[src/rtl/display_scan_ctrl_pkg.sv]
// Shared constants and types for the 4-digit multiplexed 7-segment scanner.
package display_pkg;

   localparam int         NUM_DIGITS = 4;
   localparam logic [6:0] SEG_DARK   = 7'h7F;
   localparam logic [3:0] AN_OFF     = 4'hF;

   typedef enum logic {PH_GUARD, PH_SHOW} slot_phase_e;

endpackage

[src/rtl/display_scan_ctrl_hex.sv]
// Team hex-to-7-segment decoder, active-low segments with bit0=a ... bit6=g.
module displayHEX
   import display_pkg::*;
(
   input  logic [3:0] i_nib,
   output logic [6:0] o_seg
);

   always_comb begin
      o_seg = SEG_DARK;
      case (i_nib)
         4'h0: o_seg = 7'h40;
         4'h1: o_seg = 7'h79;
         4'h2: o_seg = 7'h24;
         4'h3: o_seg = 7'h30;
         4'h4: o_seg = 7'h19;
         4'h5: o_seg = 7'h12;
         4'h6: o_seg = 7'h02;
         4'h7: o_seg = 7'h78;
         4'h8: o_seg = 7'h00;
         4'h9: o_seg = 7'h10;
         4'hA: o_seg = 7'h08;
         4'hB: o_seg = 7'h03;
         4'hC: o_seg = 7'h46;
         4'hD: o_seg = 7'h21;
         4'hE: o_seg = 7'h06;
         4'hF: o_seg = 7'h0E;
         default: o_seg = SEG_DARK;
      endcase
   end

endmodule

[src/rtl/display_scan_ctrl.sv]
// Scans a 16-bit value over four common-anode digits with guard gaps,
// tear-free frame-aligned updates, leading-zero blanking and blink.
module display_scan_ctrl
   import display_pkg::*;
#(
   parameter int SCAN_DIV     = 50000,
   parameter int GUARD        = 16,
   parameter int BLINK_FRAMES = 25
) (
   input  logic        CLK,
   input  logic        RST,
   input  logic        LOAD,
   input  logic [15:0] VALUE,
   input  logic        BLANK_LZ,
   input  logic        BLINK,
   output logic [6:0]  SEG,
   output logic [3:0]  AN,
   output logic        PEND,
   output logic        FRAME
);

   localparam int CW = (SCAN_DIV > 1) ? $clog2(SCAN_DIV) : 1;
   localparam int BW = (BLINK_FRAMES > 1) ? $clog2(BLINK_FRAMES) : 1;
   localparam int DW = $clog2(NUM_DIGITS);

   logic [15:0]   r_act, r_pnd, w_act_nxt, w_pnd_nxt;
   logic          r_pend, w_pend_nxt;
   logic [CW-1:0] r_cnt, w_cnt_nxt;
   logic [DW-1:0] r_dig, w_dig_nxt;
   logic [BW-1:0] r_bcnt, w_bcnt_nxt;
   logic          r_bph, w_bph_nxt;
   logic          r_lz, r_dark;
   logic [6:0]    r_seg, w_seg_nxt, w_hex;
   logic [3:0]    r_an, w_an_nxt, w_nib;
   logic          r_frame;
   logic          w_bound, w_lz_sup;
   slot_phase_e   w_phase;

   always_comb begin
      w_bound   = (r_cnt == '0) && (r_dig == '0);
      w_phase   = (r_cnt < CW'(GUARD)) ? PH_GUARD : PH_SHOW;
      w_cnt_nxt = r_cnt + CW'(1);
      w_dig_nxt = r_dig;
      if (r_cnt == CW'(SCAN_DIV - 1)) begin
         w_cnt_nxt = '0;
         w_dig_nxt = r_dig + DW'(1);
      end

      // A LOAD on the boundary bypasses the pending register entirely
      w_act_nxt  = r_act;
      w_pnd_nxt  = r_pnd;
      w_pend_nxt = r_pend;
      if (w_bound) begin
         w_pend_nxt = 1'b0;
         if (LOAD)
            w_act_nxt = VALUE;
         else if (r_pend)
            w_act_nxt = r_pnd;
      end else if (LOAD) begin
         w_pnd_nxt  = VALUE;
         w_pend_nxt = 1'b1;
      end

      w_bcnt_nxt = r_bcnt;
      w_bph_nxt  = r_bph;
      if (!BLINK) begin
         w_bcnt_nxt = '0;
         w_bph_nxt  = 1'b0;
      end else if (w_bound) begin
         if (r_bcnt == BW'(BLINK_FRAMES - 1)) begin
            w_bcnt_nxt = '0;
            w_bph_nxt  = ~r_bph;
         end else begin
            w_bcnt_nxt = r_bcnt + BW'(1);
         end
      end

      w_nib    = r_act[{r_dig, 2'b00} +: 4];
      w_lz_sup = r_lz && (r_dig != '0) && ((r_act >> {r_dig, 2'b00}) == 16'h0000);
      w_seg_nxt = SEG_DARK;
      w_an_nxt  = AN_OFF;
      if ((w_phase == PH_SHOW) && !r_dark && !w_lz_sup) begin
         w_an_nxt  = ~(4'b0001 << r_dig);
         w_seg_nxt = w_hex;
      end
   end

   displayHEX u_hex (
      .i_nib (w_nib),
      .o_seg (w_hex)
   );

   // Blank/blink settings are sampled at slot start so a slot never changes mid-way
   always_ff @(posedge CLK or posedge RST) begin
      if (RST) begin
         r_act   <= '0;
         r_pnd   <= '0;
         r_pend  <= 1'b0;
         r_cnt   <= '0;
         r_dig   <= '0;
         r_bcnt  <= '0;
         r_bph   <= 1'b0;
         r_lz    <= 1'b0;
         r_dark  <= 1'b0;
         r_seg   <= SEG_DARK;
         r_an    <= AN_OFF;
         r_frame <= 1'b0;
      end else begin
         r_act   <= w_act_nxt;
         r_pnd   <= w_pnd_nxt;
         r_pend  <= w_pend_nxt;
         r_cnt   <= w_cnt_nxt;
         r_dig   <= w_dig_nxt;
         r_bcnt  <= w_bcnt_nxt;
         r_bph   <= w_bph_nxt;
         if (r_cnt == '0) begin
            r_lz   <= BLANK_LZ;
            r_dark <= w_bph_nxt;
         end
         r_seg   <= w_seg_nxt;
         r_an    <= w_an_nxt;
         r_frame <= w_bound;
      end
   end

   assign SEG   = r_seg;
   assign AN    = r_an;
   assign PEND  = r_pend;
   assign FRAME = r_frame;

endmodule
[config.mk]
export PLATFORM = ihp-sg13g2
export DESIGN_NAME = display_scan_ctrl
export DESIGN_NICKNAME = d
export VERILOG_FILES = /design/src/rtl/display_scan_ctrl_pkg.sv /design/src/rtl/display_scan_ctrl_hex.sv /design/src/rtl/display_scan_ctrl.sv
export SDC_FILE = /design/constraint.sdc
export NUM_CORES = 1
export LEC_CHECK = 0
export BUFFER_PORTS_ARGS = -buffer_cell sg13g2_buf_2
export CAP_MARGIN = 10
export CORE_MARGIN = 20
export CORE_UTILIZATION = 58
export CTS_BUF_LIST = sg13g2_buf_16
export CTS_CLUSTER_SIZE = 4
export DETAILED_ROUTE_END_ITERATION = 8
export GPL_TIMING_DRIVEN = 1
export PLACE_DENSITY = 0.81
export SYNTH_ARGS = -nofsm -noshare
export SYNTH_HDL_FRONTEND = slang
export SYNTH_HIERARCHICAL = 1
export SYNTH_SLANG_ARGS = --single-unit
[constraint.sdc]
create_clock -name CLK -period 2.1 [get_ports CLK]
set_clock_uncertainty 0.05 [all_clocks]
set_input_delay 0.105 -clock CLK [delete_from_list [all_inputs] [get_ports CLK]]
set_output_delay 0.105 -clock CLK [all_outputs]
set_load 0.02 [all_outputs]
; After elaboration in Yosys (flattened, before gate mapping)
; Memory sizes are Yosys's and may differ from the RTL's.
; Cells that the tools add are included.
[totals]
romBits = 112
ff_bits = 71
out_inout_bits = 13
elab_cells = 55
n_memories = 1
inputBits = 21
[mem_list]
columns = memory, words, word_bits, read_ports, rd_ports_with_merged_regs, wr, line
row1 = (name not given), 16, 7, 1, 0, 0, display_scan_ctrl_hex.sv:11  ; case (i_nib)
[classes]
bitwise_logic = 3
shift = 3
n_mux = 14
eq_ne = 3
n_lt_le_gt_ge = 1
n_reduce_logical = 15
addsub = 3
[ops]
columns = op, count
row1 = $mux 16, 3
row2 = $logic_not 16->1, 2
row3 = $add 16x1->16 const B, 1
row4 = $eq 16x16->1 const B, 1
row5 = $lt 16x5->1 const B, 1
row6 = $shiftx 16x5->4, 1
row7 = $shr 16x4->16, 1
row8 = $mux 5, 3
row9 = $mux 7, 1
row10 = $mux 1, 6
row11 = $reduce_bool 2->1, 3
row12 = $add 5x1->5 const B, 1
row13 = $eq 5x5->1 const B, 1
row14 = $logic_and 1x1->1, 5
row15 = $mux 4, 1
row16 = $not 4->4, 1
row17 = $reduce_and 2->1, 2
row18 = $shl 1x2->4 const A, 1
row19 = $add 2x1->2 const B, 1
row20 = $logic_not 1->1, 2
row21 = $logic_not 2->1, 1
row22 = $ne 2x1->1 const B, 1
row23 = $not 1->1, 2

; Longest topological paths before layout
; Gate-level depths: netlist of the first run.
[depth]
word_depth = 6
mapped_depth = 9
depth_no_buf = 7

; Modules after synthesis
; The synthesis of the first run kept the hierarchy.
[by_module_without_submodules]
columns = module, n_inst, cells_each, seq_area_each_um2, area_per_inst_um2
row1 = display_scan_ctrl, 1, 296, 3478.2, 5838.1
row2 = displayHEX, 1, 39, 0.0, 442.6

; Least setup slack after synthesis of the first run
; Ideal clock, no wire load.
[synth_path]
kind = flip-flop to flip-flop
start = reg r_dig[0]
end = reg r_an[1] (netlist: AN[1])
stages_incl_launch_ff = 8
period_less_slack_ps = 1310
t_arrival_ps = 1134
setup_slack_ps = 790
cell_sequence = dfrbpq_1 -> buf_2 -> mux4_1 -> nor2_1 -> nand3b_1 -> o21ai_1 -> buf_1 -> nor3_1
[synth_between]
elab_chain_len = 6
[synth_lines]
columns = element, line
row1 = from (decl), display_scan_ctrl.sv:29  ; logic [DW-1:0] r_dig, w_dig_nxt;
row2 = from (signal assigned), display_scan_ctrl.sv:113  ; r_dig <= w_dig_nxt;
row3 = $shr 16x4->16 / $reduce_bool 2->1 (equally long branches), display_scan_ctrl.sv:79  ; w_lz_sup = r_lz && (r_dig != '0) && ((r_act >> {r_dig, 2'b00}) == 16'h0000);
row4 = $logic_not 16->1 / $logic_and 1x1->1 (equally long branches), display_scan_ctrl.sv:79
row5 = $logic_and 1x1->1, display_scan_ctrl.sv:79
row6 = $logic_not 1->1, display_scan_ctrl.sv:82  ; if ((w_phase == PH_SHOW) && !r_dark && !w_lz_sup) begin
row7 = $logic_and 1x1->1, display_scan_ctrl.sv:82
row8 = $mux 4 *, display_scan_ctrl.sv:82
row9 = to (signal assigned), display_scan_ctrl.sv:121  ; r_an <= w_an_nxt;
row10 = to (decl), display_scan_ctrl.sv:34  ; logic [3:0] r_an, w_an_nxt, w_nib;
; Every way passes the cells marked *; elsewhere a longest branch is shown, timed or not.
; A chain may end at the register's enable or synchronous reset.

; Final worst setup path of the first run
[layout_path]
start = reg r_cnt[7]
end = reg r_pnd[6]
[layout_between]
elab_chain_len = 4
[layout_lines]
columns = element, line
row1 = from (decl), display_scan_ctrl.sv:28  ; logic [CW-1:0] r_cnt, w_cnt_nxt;
row2 = from (signal assigned), display_scan_ctrl.sv:112  ; r_cnt <= w_cnt_nxt;
row3 = $logic_not 16->1, display_scan_ctrl.sv:40  ; w_bound = (r_cnt == '0) && (r_dig == '0);
row4 = $logic_and 1x1->1, display_scan_ctrl.sv:40
row5 = $not 1->1 (no line), n/a
row6 = $reduce_and 2->1 (no line), n/a
row7 = to (signal assigned), display_scan_ctrl.sv:110  ; r_pnd <= w_pnd_nxt;
row8 = to (decl), display_scan_ctrl.sv:26  ; logic [15:0] r_act, r_pnd, w_act_nxt, w_pnd_nxt;
; No other way between the ends.

==> results of run 1 <==
==> flip-flops by register name, indices dropped and copies added (netlist names) <==
register / flops
r_act: 16
r_bcnt: 5
FRAME: 1
AN: 4
r_bph: 1
r_dark: 1
SEG: 7
r_pnd: 16
r_dig: 2
PEND: 1
r_cnt: 16
r_lz: 1
==> cell families after synthesis <==
group / count (synthesis)
AO/OA/AOI/OAI: 57
XOR/XNOR: 19
buffers and inverters: 42
flip-flops: 71
multiplexers: 22
AND/OR/NAND/NOR: 124
==> metrics by stage <==
stage                     hold slack, ns  worst slack (ns)  power, W  std cells  instance area [um^2]
after floorplan                   0.1506            0.4994  0.002060        335                  6281
after global placement            0.2230            0.5773  0.002100        379                  6546
after detailed placement          0.2237            0.5095  0.002107        379                  6546
after CTS                      0.0006869            0.4813  0.003754        405                  7366
after global routing            0.007967            0.3485  0.003832        405                  7366
final                            0.01430            0.4836  0.003734        405                  7366
==> metal layers <==
| metal | vias to the layer above | share of wire [%] | global-route usage (%) |
|---|---|---|---|
| Metal5 | - | 0.12 | 0 |
| Metal3 | 58 | 46 | 10.74 |
| Metal4 | 2 | 3.5 | 0 |
| Metal1 | 1356 | - | - |
| Metal2 | 1128 | 50 | 16.22 |
==> layout make-up <==
| class | instances | area share (%) |
|---|---|---|
| inverters | 25 | 1.847 |
| clock buffers | 17 | 10.47 |
| flip-flops and latches | 71 | 47.22 |
| clock inverters | 9 | 0.6650 |
| multi-input cells | 222 | 32.98 |
| repair buffers | 61 | 6.823 |
==> cell usage in the layout, fill, tap and decap left out, types with 12 or more instances in the layout <==
master    count
nor2_1       27
inv_1        34
nand3_1      12
o21ai_1      26
mux2_1       19
buf_16       17
nand2_1      29
xnor2_1      13
dfrbpq_1     71
buf_2        33
buf_1        28
a22oi_1      19
==> tightest hold or removal path: cells and delay by family <==
| kind | cells | cell delay [ns] |
|---|---|---|
| buf+inv | 1 | 0.06 |
| compound gates | 1 | 0.04 |
| simple gates | 1 | 0.03 |
==> worst max path at each step <==
| stage | slack, ns | to | start |
|---|---|---|---|
| 2_1_floorplan | 0.50 | AN[0] | RST |
| 6_report | 0.48 | r_pnd[6] | r_cnt[7] |
| 3_5_place_dp | 0.51 | r_pnd[6] | r_cnt[7] |
| 5_1_grt | 0.35 | AN[1] | r_dig[1] |
| 3_3_place_gp | 0.58 | AN[1] | r_dig[1] |
| 4_1_cts | 0.48 | r_pnd[6] | r_cnt[7] |
==> report_power, final <==
group,total (W),internal (W),switching (W)
registers,0.00191,0.00189,0.0000244
clock network,0.00164,0.00118,0.000459
logic,0.000182,0.0000808,0.000101
total,0.00373,0.00315,0.000585
==> Yosys cell counts (4+ instances only) <==
master	instances
mux2_1	19
xnor2_1	13
inv_1	25
nand2b_1	5
xor2_1	6
a22oi_1	19
nor2b_1	9
nor3_1	5
nand2_1	29
nor2_1	27
or2_1	5
nand4_1	5
buf_1	6
nor4_1	6
and4_1	5
buf_8	4
and2_1	5
buf_2	6
nand3_1	12
a21oi_1	9
dfrbpq_1	71
o21ai_1	26
==> impl_metrics.yaml, run 1 <==
floorplanning:
  io_pins: 34
  start_util_pct: 61.65
  die_x_um: 144.1
  core-area_um2: 10190
  die-area_um2: 20750
  taps: 0
  rows: 26
  die-height_um: 144.1
drt:
  drt_iter0_drc: 113
  wirelength_um: 9495
  wl_metal2_um: 4752
  via_count: 2544
  drc: 0
  metal3_length_um: 4396
  antenna_left: 0
  drt-wirelength-per-cell_um: 23.44
  dr.pass1.iters: 4
  dr_wl_metal4_um: 335
  viasPerCell: 6.281
worst_setup_path:
  cp-start-kind: "flip-flop"
  reg2regPathDepth: 6
  cp.depth: 6
  path_cells: "nor4_2, and4_1, nand2_2, nand2_2, buf_1, mux2_1"
  crit_required_ns: 2.14
  crit_type: "flip-flop to flip-flop"
  cp_common_cell: "nand2_2"
  slowest_delay_ns: 0.32
  cpLargestDelayFamily: "simple AND/OR/NAND/NOR gates"
  cp_slowest_cell: "and4_1"
  path_buf_inv: 1
  rrSetupSlack_ns: 0.48
  path_max_fanout: 8
  critPathCaptureType: "flip-flop"
  reg2reg_to: "r_pnd[6]"
  worstReg2RegStart: "r_cnt[7]"
  arrival_ns: 1.65
worst_hold_path:
  hold_depth: 3
  min_from: "BLANK_LZ"
  hold_path.class: "primary input to flip-flop"
  min_to: "r_lz"
timing:
  report.final.slew_viol_count: 0
  setup_viol: 0
  post-route-period-util_pct: 76.97
  hold_violations: 0
  relSlewSlack_pct: 86.20
  worst_slew_pin_slew_ns: 0.3461
  setup-tns-final_ns: 0
  rsz0062_at_grt: "no"
  period_minus_slack_ns: 1.616
  drv_fanout: 1
  fmax_mhz: 618.6
yosys:
  synthFlopType: "dfrbpq_1"
  netlist_top_cells_area: "dfrbpq_1 (55%), mux2_1 (5.5%), o21ai_1 (3.8%), nand2_1 (3.4%), a22oi_1 (3.3%)"
  synth_area_leader_cell: "dfrbpq_1"
  postSynthAreaPerCell_um2: 18.75
  synthMuxAreaShare_pct: 7.309
  synth.top_cell.area_share_pct: 55.38
  syn_nets: 356
  syn_area_um2: 6281
  synth_compound_area_share_pct: 9.002
  ys_seq_elements: 71
  synth-seq-area-share_pct: 55.38
  ys_warn_count: 4
  synth-simple-area-share_pct: 17.97
  ys_types: 33
  synth_comb_area_leader: "simple AND/OR/NAND/NOR gates"
  synthXorXnorAreaFrac_pct: 4.391
  netlist_instances: 335
cts:
  cts_buffer_depth: 2
  cts_tree: "done"
  clk_pin_slew_worst_paths_ns: 0.02
  clock_latency_ns: 0.21
  cts_buffers: 17
  cts_num_sinks: 71
  ctsRootBufferMaster: "buf_16"
  cts_hold_buf: 0
  cts_max_level: 4
  post-cts-setup-buffer-count: 0
  cts_resized: 0
finish:
  final_nets: 419
  post-route-util_pct: 72.29
  seqCellArea_um2: 3478
  multi_input_area_um2: 2429
  drive_gt1_share_pct: 14.07
  n_fill_cell: 423
  n_antenna_cell: 0
  area_delta_synth_final_pct: 17.27
placement:
  hpwl_um: 6996
  gp_congestion: 0.5075
  portBuffers: 33
status:
  status: "complete, but fails checks"
  violations: "max-fanout violations"
global_route:
  grt_antenna_before_repair: 0
  grt_pass1_vias: 2603
  grt_pass1_wl_um: 15590
  grt_max_degree: 17
  grt_remaining_overflow: 0
  grt_usage_pct: 6.580
pwr:
  pwr_density_cell_nw_per_um2: 506.9
  peakVddDrop_v: 0.004889
  p_leak_nw: 234.5
job:
  maxCapViolations: 0
Note: power is estimated with default switching activity, not from simulation.
==> run 2: changes to the inputs <==
- clock period: 2.1 -> 1.7 ns (I/O delays scaled with it)
==> run 2 against run 1 <==
The flow still finishes with violations (max-fanout violations). Core utilization grew 0.69 points. Clock power up 23%. Design area increased by 0.96%. Global-route usage is 0.062 points higher. Count of clock-buffer cells in the layout is the same. Die area unchanged. Total power increased by 23%. Critical path depth did not move. Non-clock buffer count up 5. Maximum frequency grew 4.6%. Critical endpoint is now r_pnd[8]. Largest cell class unchanged. Largest power group unchanged.
==> impl_metrics.yaml, run 2 (synthesized netlist as in run 1, its figures left out) <==
cts:
  clock_latency_ns: 0.21
  clk_pin_slew_worst_paths_ns: 0.02
  cts_resized: 0
  cts_tree: "done"
  ctsRootBufferMaster: "buf_16"
  cts_num_sinks: 71
  cts_max_level: 4
  cts_buffer_depth: 2
  cts_buffers: 17
global_route:
  grt_antenna_before_repair: 0
  grt_max_degree: 17
  grt_pass1_wl_um: 15810
  grt_remaining_overflow: 0
  grt_usage_pct: 6.642
  grt_pass1_vias: 2659
finish:
  drive_gt1_share_pct: 14.63
  final_common_cell: "dfrbpq_1"
  layout_common_cells: "dfrbpq_1 (71), inv_1 (34), buf_2 (34)"
  final_nets: 424
  n_antenna_cell: 0
  top_regs: "r_act x16, r_cnt x16, r_pnd x16"
  area_delta_synth_final_pct: 18.40
floorplanning:
  die_x_um: 144.1
  io_pins: 34
  die-height_um: 144.1
  rows: 26
  taps: 0
  core-area_um2: 10190
  start_util_pct: 61.65
  die-area_um2: 20750
timing:
  worst_slew_pin_slew_ns: 0.3676
  rsz0062_at_grt: "no"
  relSlewSlack_pct: 85.34
  report.final.slew_viol_count: 0
  setup_viol: 0
  hold_violations: 0
  period_minus_slack_ns: 1.546
  setup-tns-final_ns: 0
  hold-worst-slack_ns: 0.02800
  drv_fanout: 1
  post-route-period-util_pct: 90.93
  fmax_mhz: 646.9
status:
  violations: "max-fanout violations"
  status: "complete, but fails checks"
placement:
  portBuffers: 33
  hpwl_um: 7220
  gp_congestion: 0.5050
worst_hold_path:
  min_from: "VALUE[9]"
  hold_path.class: "primary input to flip-flop"
worst_setup_path:
  cp-startpoint: "r_cnt[7]"
  cp-start-kind: "flip-flop"
  critPathCaptureType: "flip-flop"
  crit_required_ns: 1.74
  worstReg2RegStart: "r_cnt[7]"
  arrival_ns: 1.58
  path_max_fanout: 8
  crit_type: "flip-flop to flip-flop"
drt:
  viasPerCell: 6.439
  drt_iter0_drc: 126
  drt-wirelength-per-cell_um: 23.88
  wirelength_um: 9792
  via_count: 2640
  antenna_left: 0
  dr.pass1.iters: 4
  drc: 0
pwr:
  pwr_density_cell_nw_per_um2: 618.9
  total_power_w: 0.004603
  peakVddDrop_v: 0.007584
  p_leak_nw: 234.5
job:
  maxCapViolations: 0
## run 2: final timing paths
| path | endpoint | slack, ns | depth (start not counted) |
|---|---|---|---|
| hold reg to reg | AN[0] | 0.23 | 1 |
| hold / removal | r_pnd[9] | 0.03 | 2 |
| setup / recovery | r_pnd[8] | 0.15 | 6 |
| setup reg to reg | r_pnd[8] | 0.15 | 6 |
| max in group asynchronous | r_pnd[8] | 0.92 | 4 |
| min in group asynchronous | r_cnt[7] | 0.19 | 2 |
## run 2: worst max-delay path, cell delays in order (launching register included)
cell and delay (ns):
dfrbpq_1 0.25, nor4_2 0.23, and4_1 0.32, nand2_2 0.11
nand2_2 0.07, buf_1 0.20, mux2_1 0.21
## run 2: routing by layer
| metal | global-route usage, % | part of all wire [%] | routed length [um] | vias up |
|---|---|---|---|---|
| Metal3 | 10.69 | 46 | 4488 | 61 |
| Metal2 | 16.35 | 51 | 4987 | 1218 |
| Metal4 | 0.2201 | 3.2 | 313 | 2 |
| Metal1 | - | - | - | 1359 |
| Metal5 | 0 | 0.020 | 2 | - |
## run 2: area by class of cell
cell class,instances,area [um^2]
Sequential cell,71,3478
Fill cell,417,2752
Multi-Input combinational cell,222,2429
Clock buffer,17,771.1
Timing Repair Buffer,66,573.4
Inverter,25,136.1
Clock inverter,9,48.99
## run 2: power breakdown
part           switching (W)  internal (W)
registers          0.0000304       0.00233
clock network       0.000554       0.00146
logic               0.000126      0.000102
total               0.000711       0.00389
## run 2: timing repair
action,in CTS,in global routing
endpoints found under the hold margin,2,0
hold buffers,2,0
setup buffers,0,2
endpoints found under the setup margin,0,1
## run 2: per-stage QoR
stage                     util (%)  instance area (um^2)  std cells  worst slack, ns
after detailed placement     64.41                  6563        380           0.1618
after CTS                    72.77                  7415        408           0.1196
after floorplan                  -                  6281        335           0.1194
after global routing         72.99                  7437        410          0.06312
after global placement       64.41                  6563        380           0.2199
final                        72.99                  7437        410           0.1541
==> run 3: changes to the inputs <==
- CORE_UTILIZATION: 58 -> 50
- PLACE_DENSITY: 0.81 -> 0.71
- clock period: 1.7 -> 1.75 ns (I/O delays scaled with it)
==> run 3 against run 2 <==
The flow still finishes with violations (max-fanout violations). Critical path depth grew 2. Die area grew 11%. Critical path type unchanged. Non-clock buffer count grew 2. Sequential power shrank 3%. Core utilization shrank 10 points. Clock power shrank 2%. Sequential share of layout area is essentially flat. Setup slack gained 0.048 ns. Maximum frequency shrank 0.11%. Count of clock-buffer cells in the layout is the same.
==> impl_metrics.yaml, run 3 (synthesized netlist as in run 1, its figures left out) <==
global_route:
  grt_pass1_wl_um: 15880
  grt_remaining_overflow: 0
  grt_antenna_before_repair: 0
  grt_usage_pct: 6.043
  grt_pass1_vias: 2681
  grt_max_degree: 17
pwr:
  peakVddDrop_v: 0.005858
  power_frac_clock_pct: 43.9
  power_frac_seq_pct: 51.1
  switching_share_pct: 15.77
  share_comb_of_total_power_pct: 4.9
  p_leak_nw: 327.5
  p_int_w: 0.003783
  pwr_density_cell_nw_per_um2: 603.3
  netSwitchingPower_w: 0.0007084
cts:
  cts_max_level: 4
  clock_latency_ns: 0.21
  clk_pin_slew_worst_paths_ns: 0.02
  cts_buffer_depth: 2
  cts_tree: "done"
  post-cts-setup-buffer-count: 0
  ctsRootBufferMaster: "buf_16"
  cts_num_sinks: 71
  cts_buffers: 17
finish:
  final_nets: 426
  fin_cells: 412
  drive_gt1_share_pct: 14.32
  multi_input_area_um2: 2429
  n_antenna_cell: 0
  area_delta_synth_final_pct: 18.52
  seqCellArea_um2: 3478
  final_common_cell: "dfrbpq_1"
  n_fill_cell: 592
  top_regs: "r_act x16, r_cnt x16, r_pnd x16"
  layout_common_cells: "dfrbpq_1 (71), inv_1 (34), buf_2 (34)"
worst_setup_path:
  arrival_ns: 1.58
  path_cells: "buf_1, a21oi_1, o21ai_1, buf_1, nor2b_1, a22oi_1, nand2b_1, nor2_1"
  cp_slowest_cell: "dfrbpq_1"
  crit_required_ns: 1.78
  crit_type: "flip-flop to flip-flop"
  path_max_fanout: 7
  cp_common_cell: "buf_1"
  cpLargestDelayFamily: "compound AO/OA/AOI/OAI gates"
  cp-start-kind: "flip-flop"
  path_buf_inv: 2
  critPathCaptureType: "flip-flop"
  slowest_delay_ns: 0.28
drt:
  topRoutingLayerUsed: "Metal4"
  drt-wirelength-per-cell_um: 23.69
  dr.pass1.iters: 4
  wirelength_um: 9759
  wl_metal2_um: 4848
  antenna_left: 0
  viasPerCell: 6.316
  via_count: 2602
  drc: 0
  dr_wl_metal4_um: 137
  metal3_length_um: 4773
  drt_iter0_drc: 104
floorplanning:
  io_pins: 34
  taps: 0
  start_util_pct: 53.07
  die_x_um: 152.1
  rows: 28
  die-area_um2: 23130
  core-area_um2: 11840
  die-height_um: 152.1
job:
  maxCapViolations: 0
timing:
  worst_slew_pin_slew_ns: 0.3364
  report.final.slew_viol_count: 0
  relSlewSlack_pct: 86.58
  rsz0062_at_grt: "no"
  fmax_mhz: 646.2
  period_minus_slack_ns: 1.547
  setup-tns-final_ns: 0
  drv_fanout: 1
  post-route-period-util_pct: 88.43
  setup_viol: 0
  hold_violations: 0
placement:
  hpwl_um: 7140
  gp_congestion: 0.5150
  place_inst: 384
  portBuffers: 33
worst_hold_path:
  hold_path.class: "primary input to flip-flop"
status:
  violations: "max-fanout violations"
  status: "complete, but fails checks"
## run 3: changes by cell type in the layout (fill, tap and decap cells not counted)
cell and delta:
buf_1 +3, buf_4 -1
## run 3: routing by layer
layer   track usage, %  up-vias
Metal1               -     1364
Metal2           13.70     1189
Metal3           10.75       49
Metal4               0        0
Metal5               0        -
## run 3: final timing paths
check | from | to | slack [ns] | cells after the start
setup / recovery | r_dig[1] | SEG[6] | 0.20 | 8
min in group asynchronous | RST | r_bcnt[0] | 0.18 | 2
setup reg to reg | r_dig[1] | SEG[6] | 0.20 | 8
hold reg to reg | r_act[3] | r_act[3] | 0.23 | 2
max in group asynchronous | RST | r_pnd[10] | 0.92 | 4
hold / removal | VALUE[8] | r_pnd[8] | 0.03 | 2
## run 3: repair_timing
action                                 in CTS  in global routing
endpoints found under the hold margin       2                  0
hold buffers                                2                  0
resized for setup                           0                  0
setup endpoints to repair                   0                  0
## run 3: layout make-up
type	instances	share of cell area, %
Clock buffer	17	10.36
Clock inverter	9	0.6581
Inverter	25	1.828
Multi-Input combinational cell	222	32.63
Sequential cell	71	46.72
Timing Repair Buffer	68	7.799
## run 3: power by group through the flow
stage                     clock network, W  logic [W]  registers (W)
after floorplan                          0   0.000166        0.00231
after global placement                   0   0.000217        0.00231
after detailed placement                 0   0.000220        0.00231
after global routing               0.00205   0.000249        0.00230
after CTS                          0.00199   0.000225        0.00230
final                              0.00197   0.000222        0.00230
## run 3: through the flow
step	area [um^2]	hold slack, ns	utilization [%]	setup slack (ns)	total power (W)
after CTS	7444	0.01247	62.89	0.2167	0.004508
final	7444	0.02705	62.89	0.2025	0.004491
after global placement	6592	0.2095	55.69	0.2776	0.002527
after detailed placement	6592	0.2175	55.69	0.2658	0.002531
after floorplan	6281	0.1331	-	0.1669	0.002472
after global routing	7444	0.007816	62.89	0.03586	0.004603
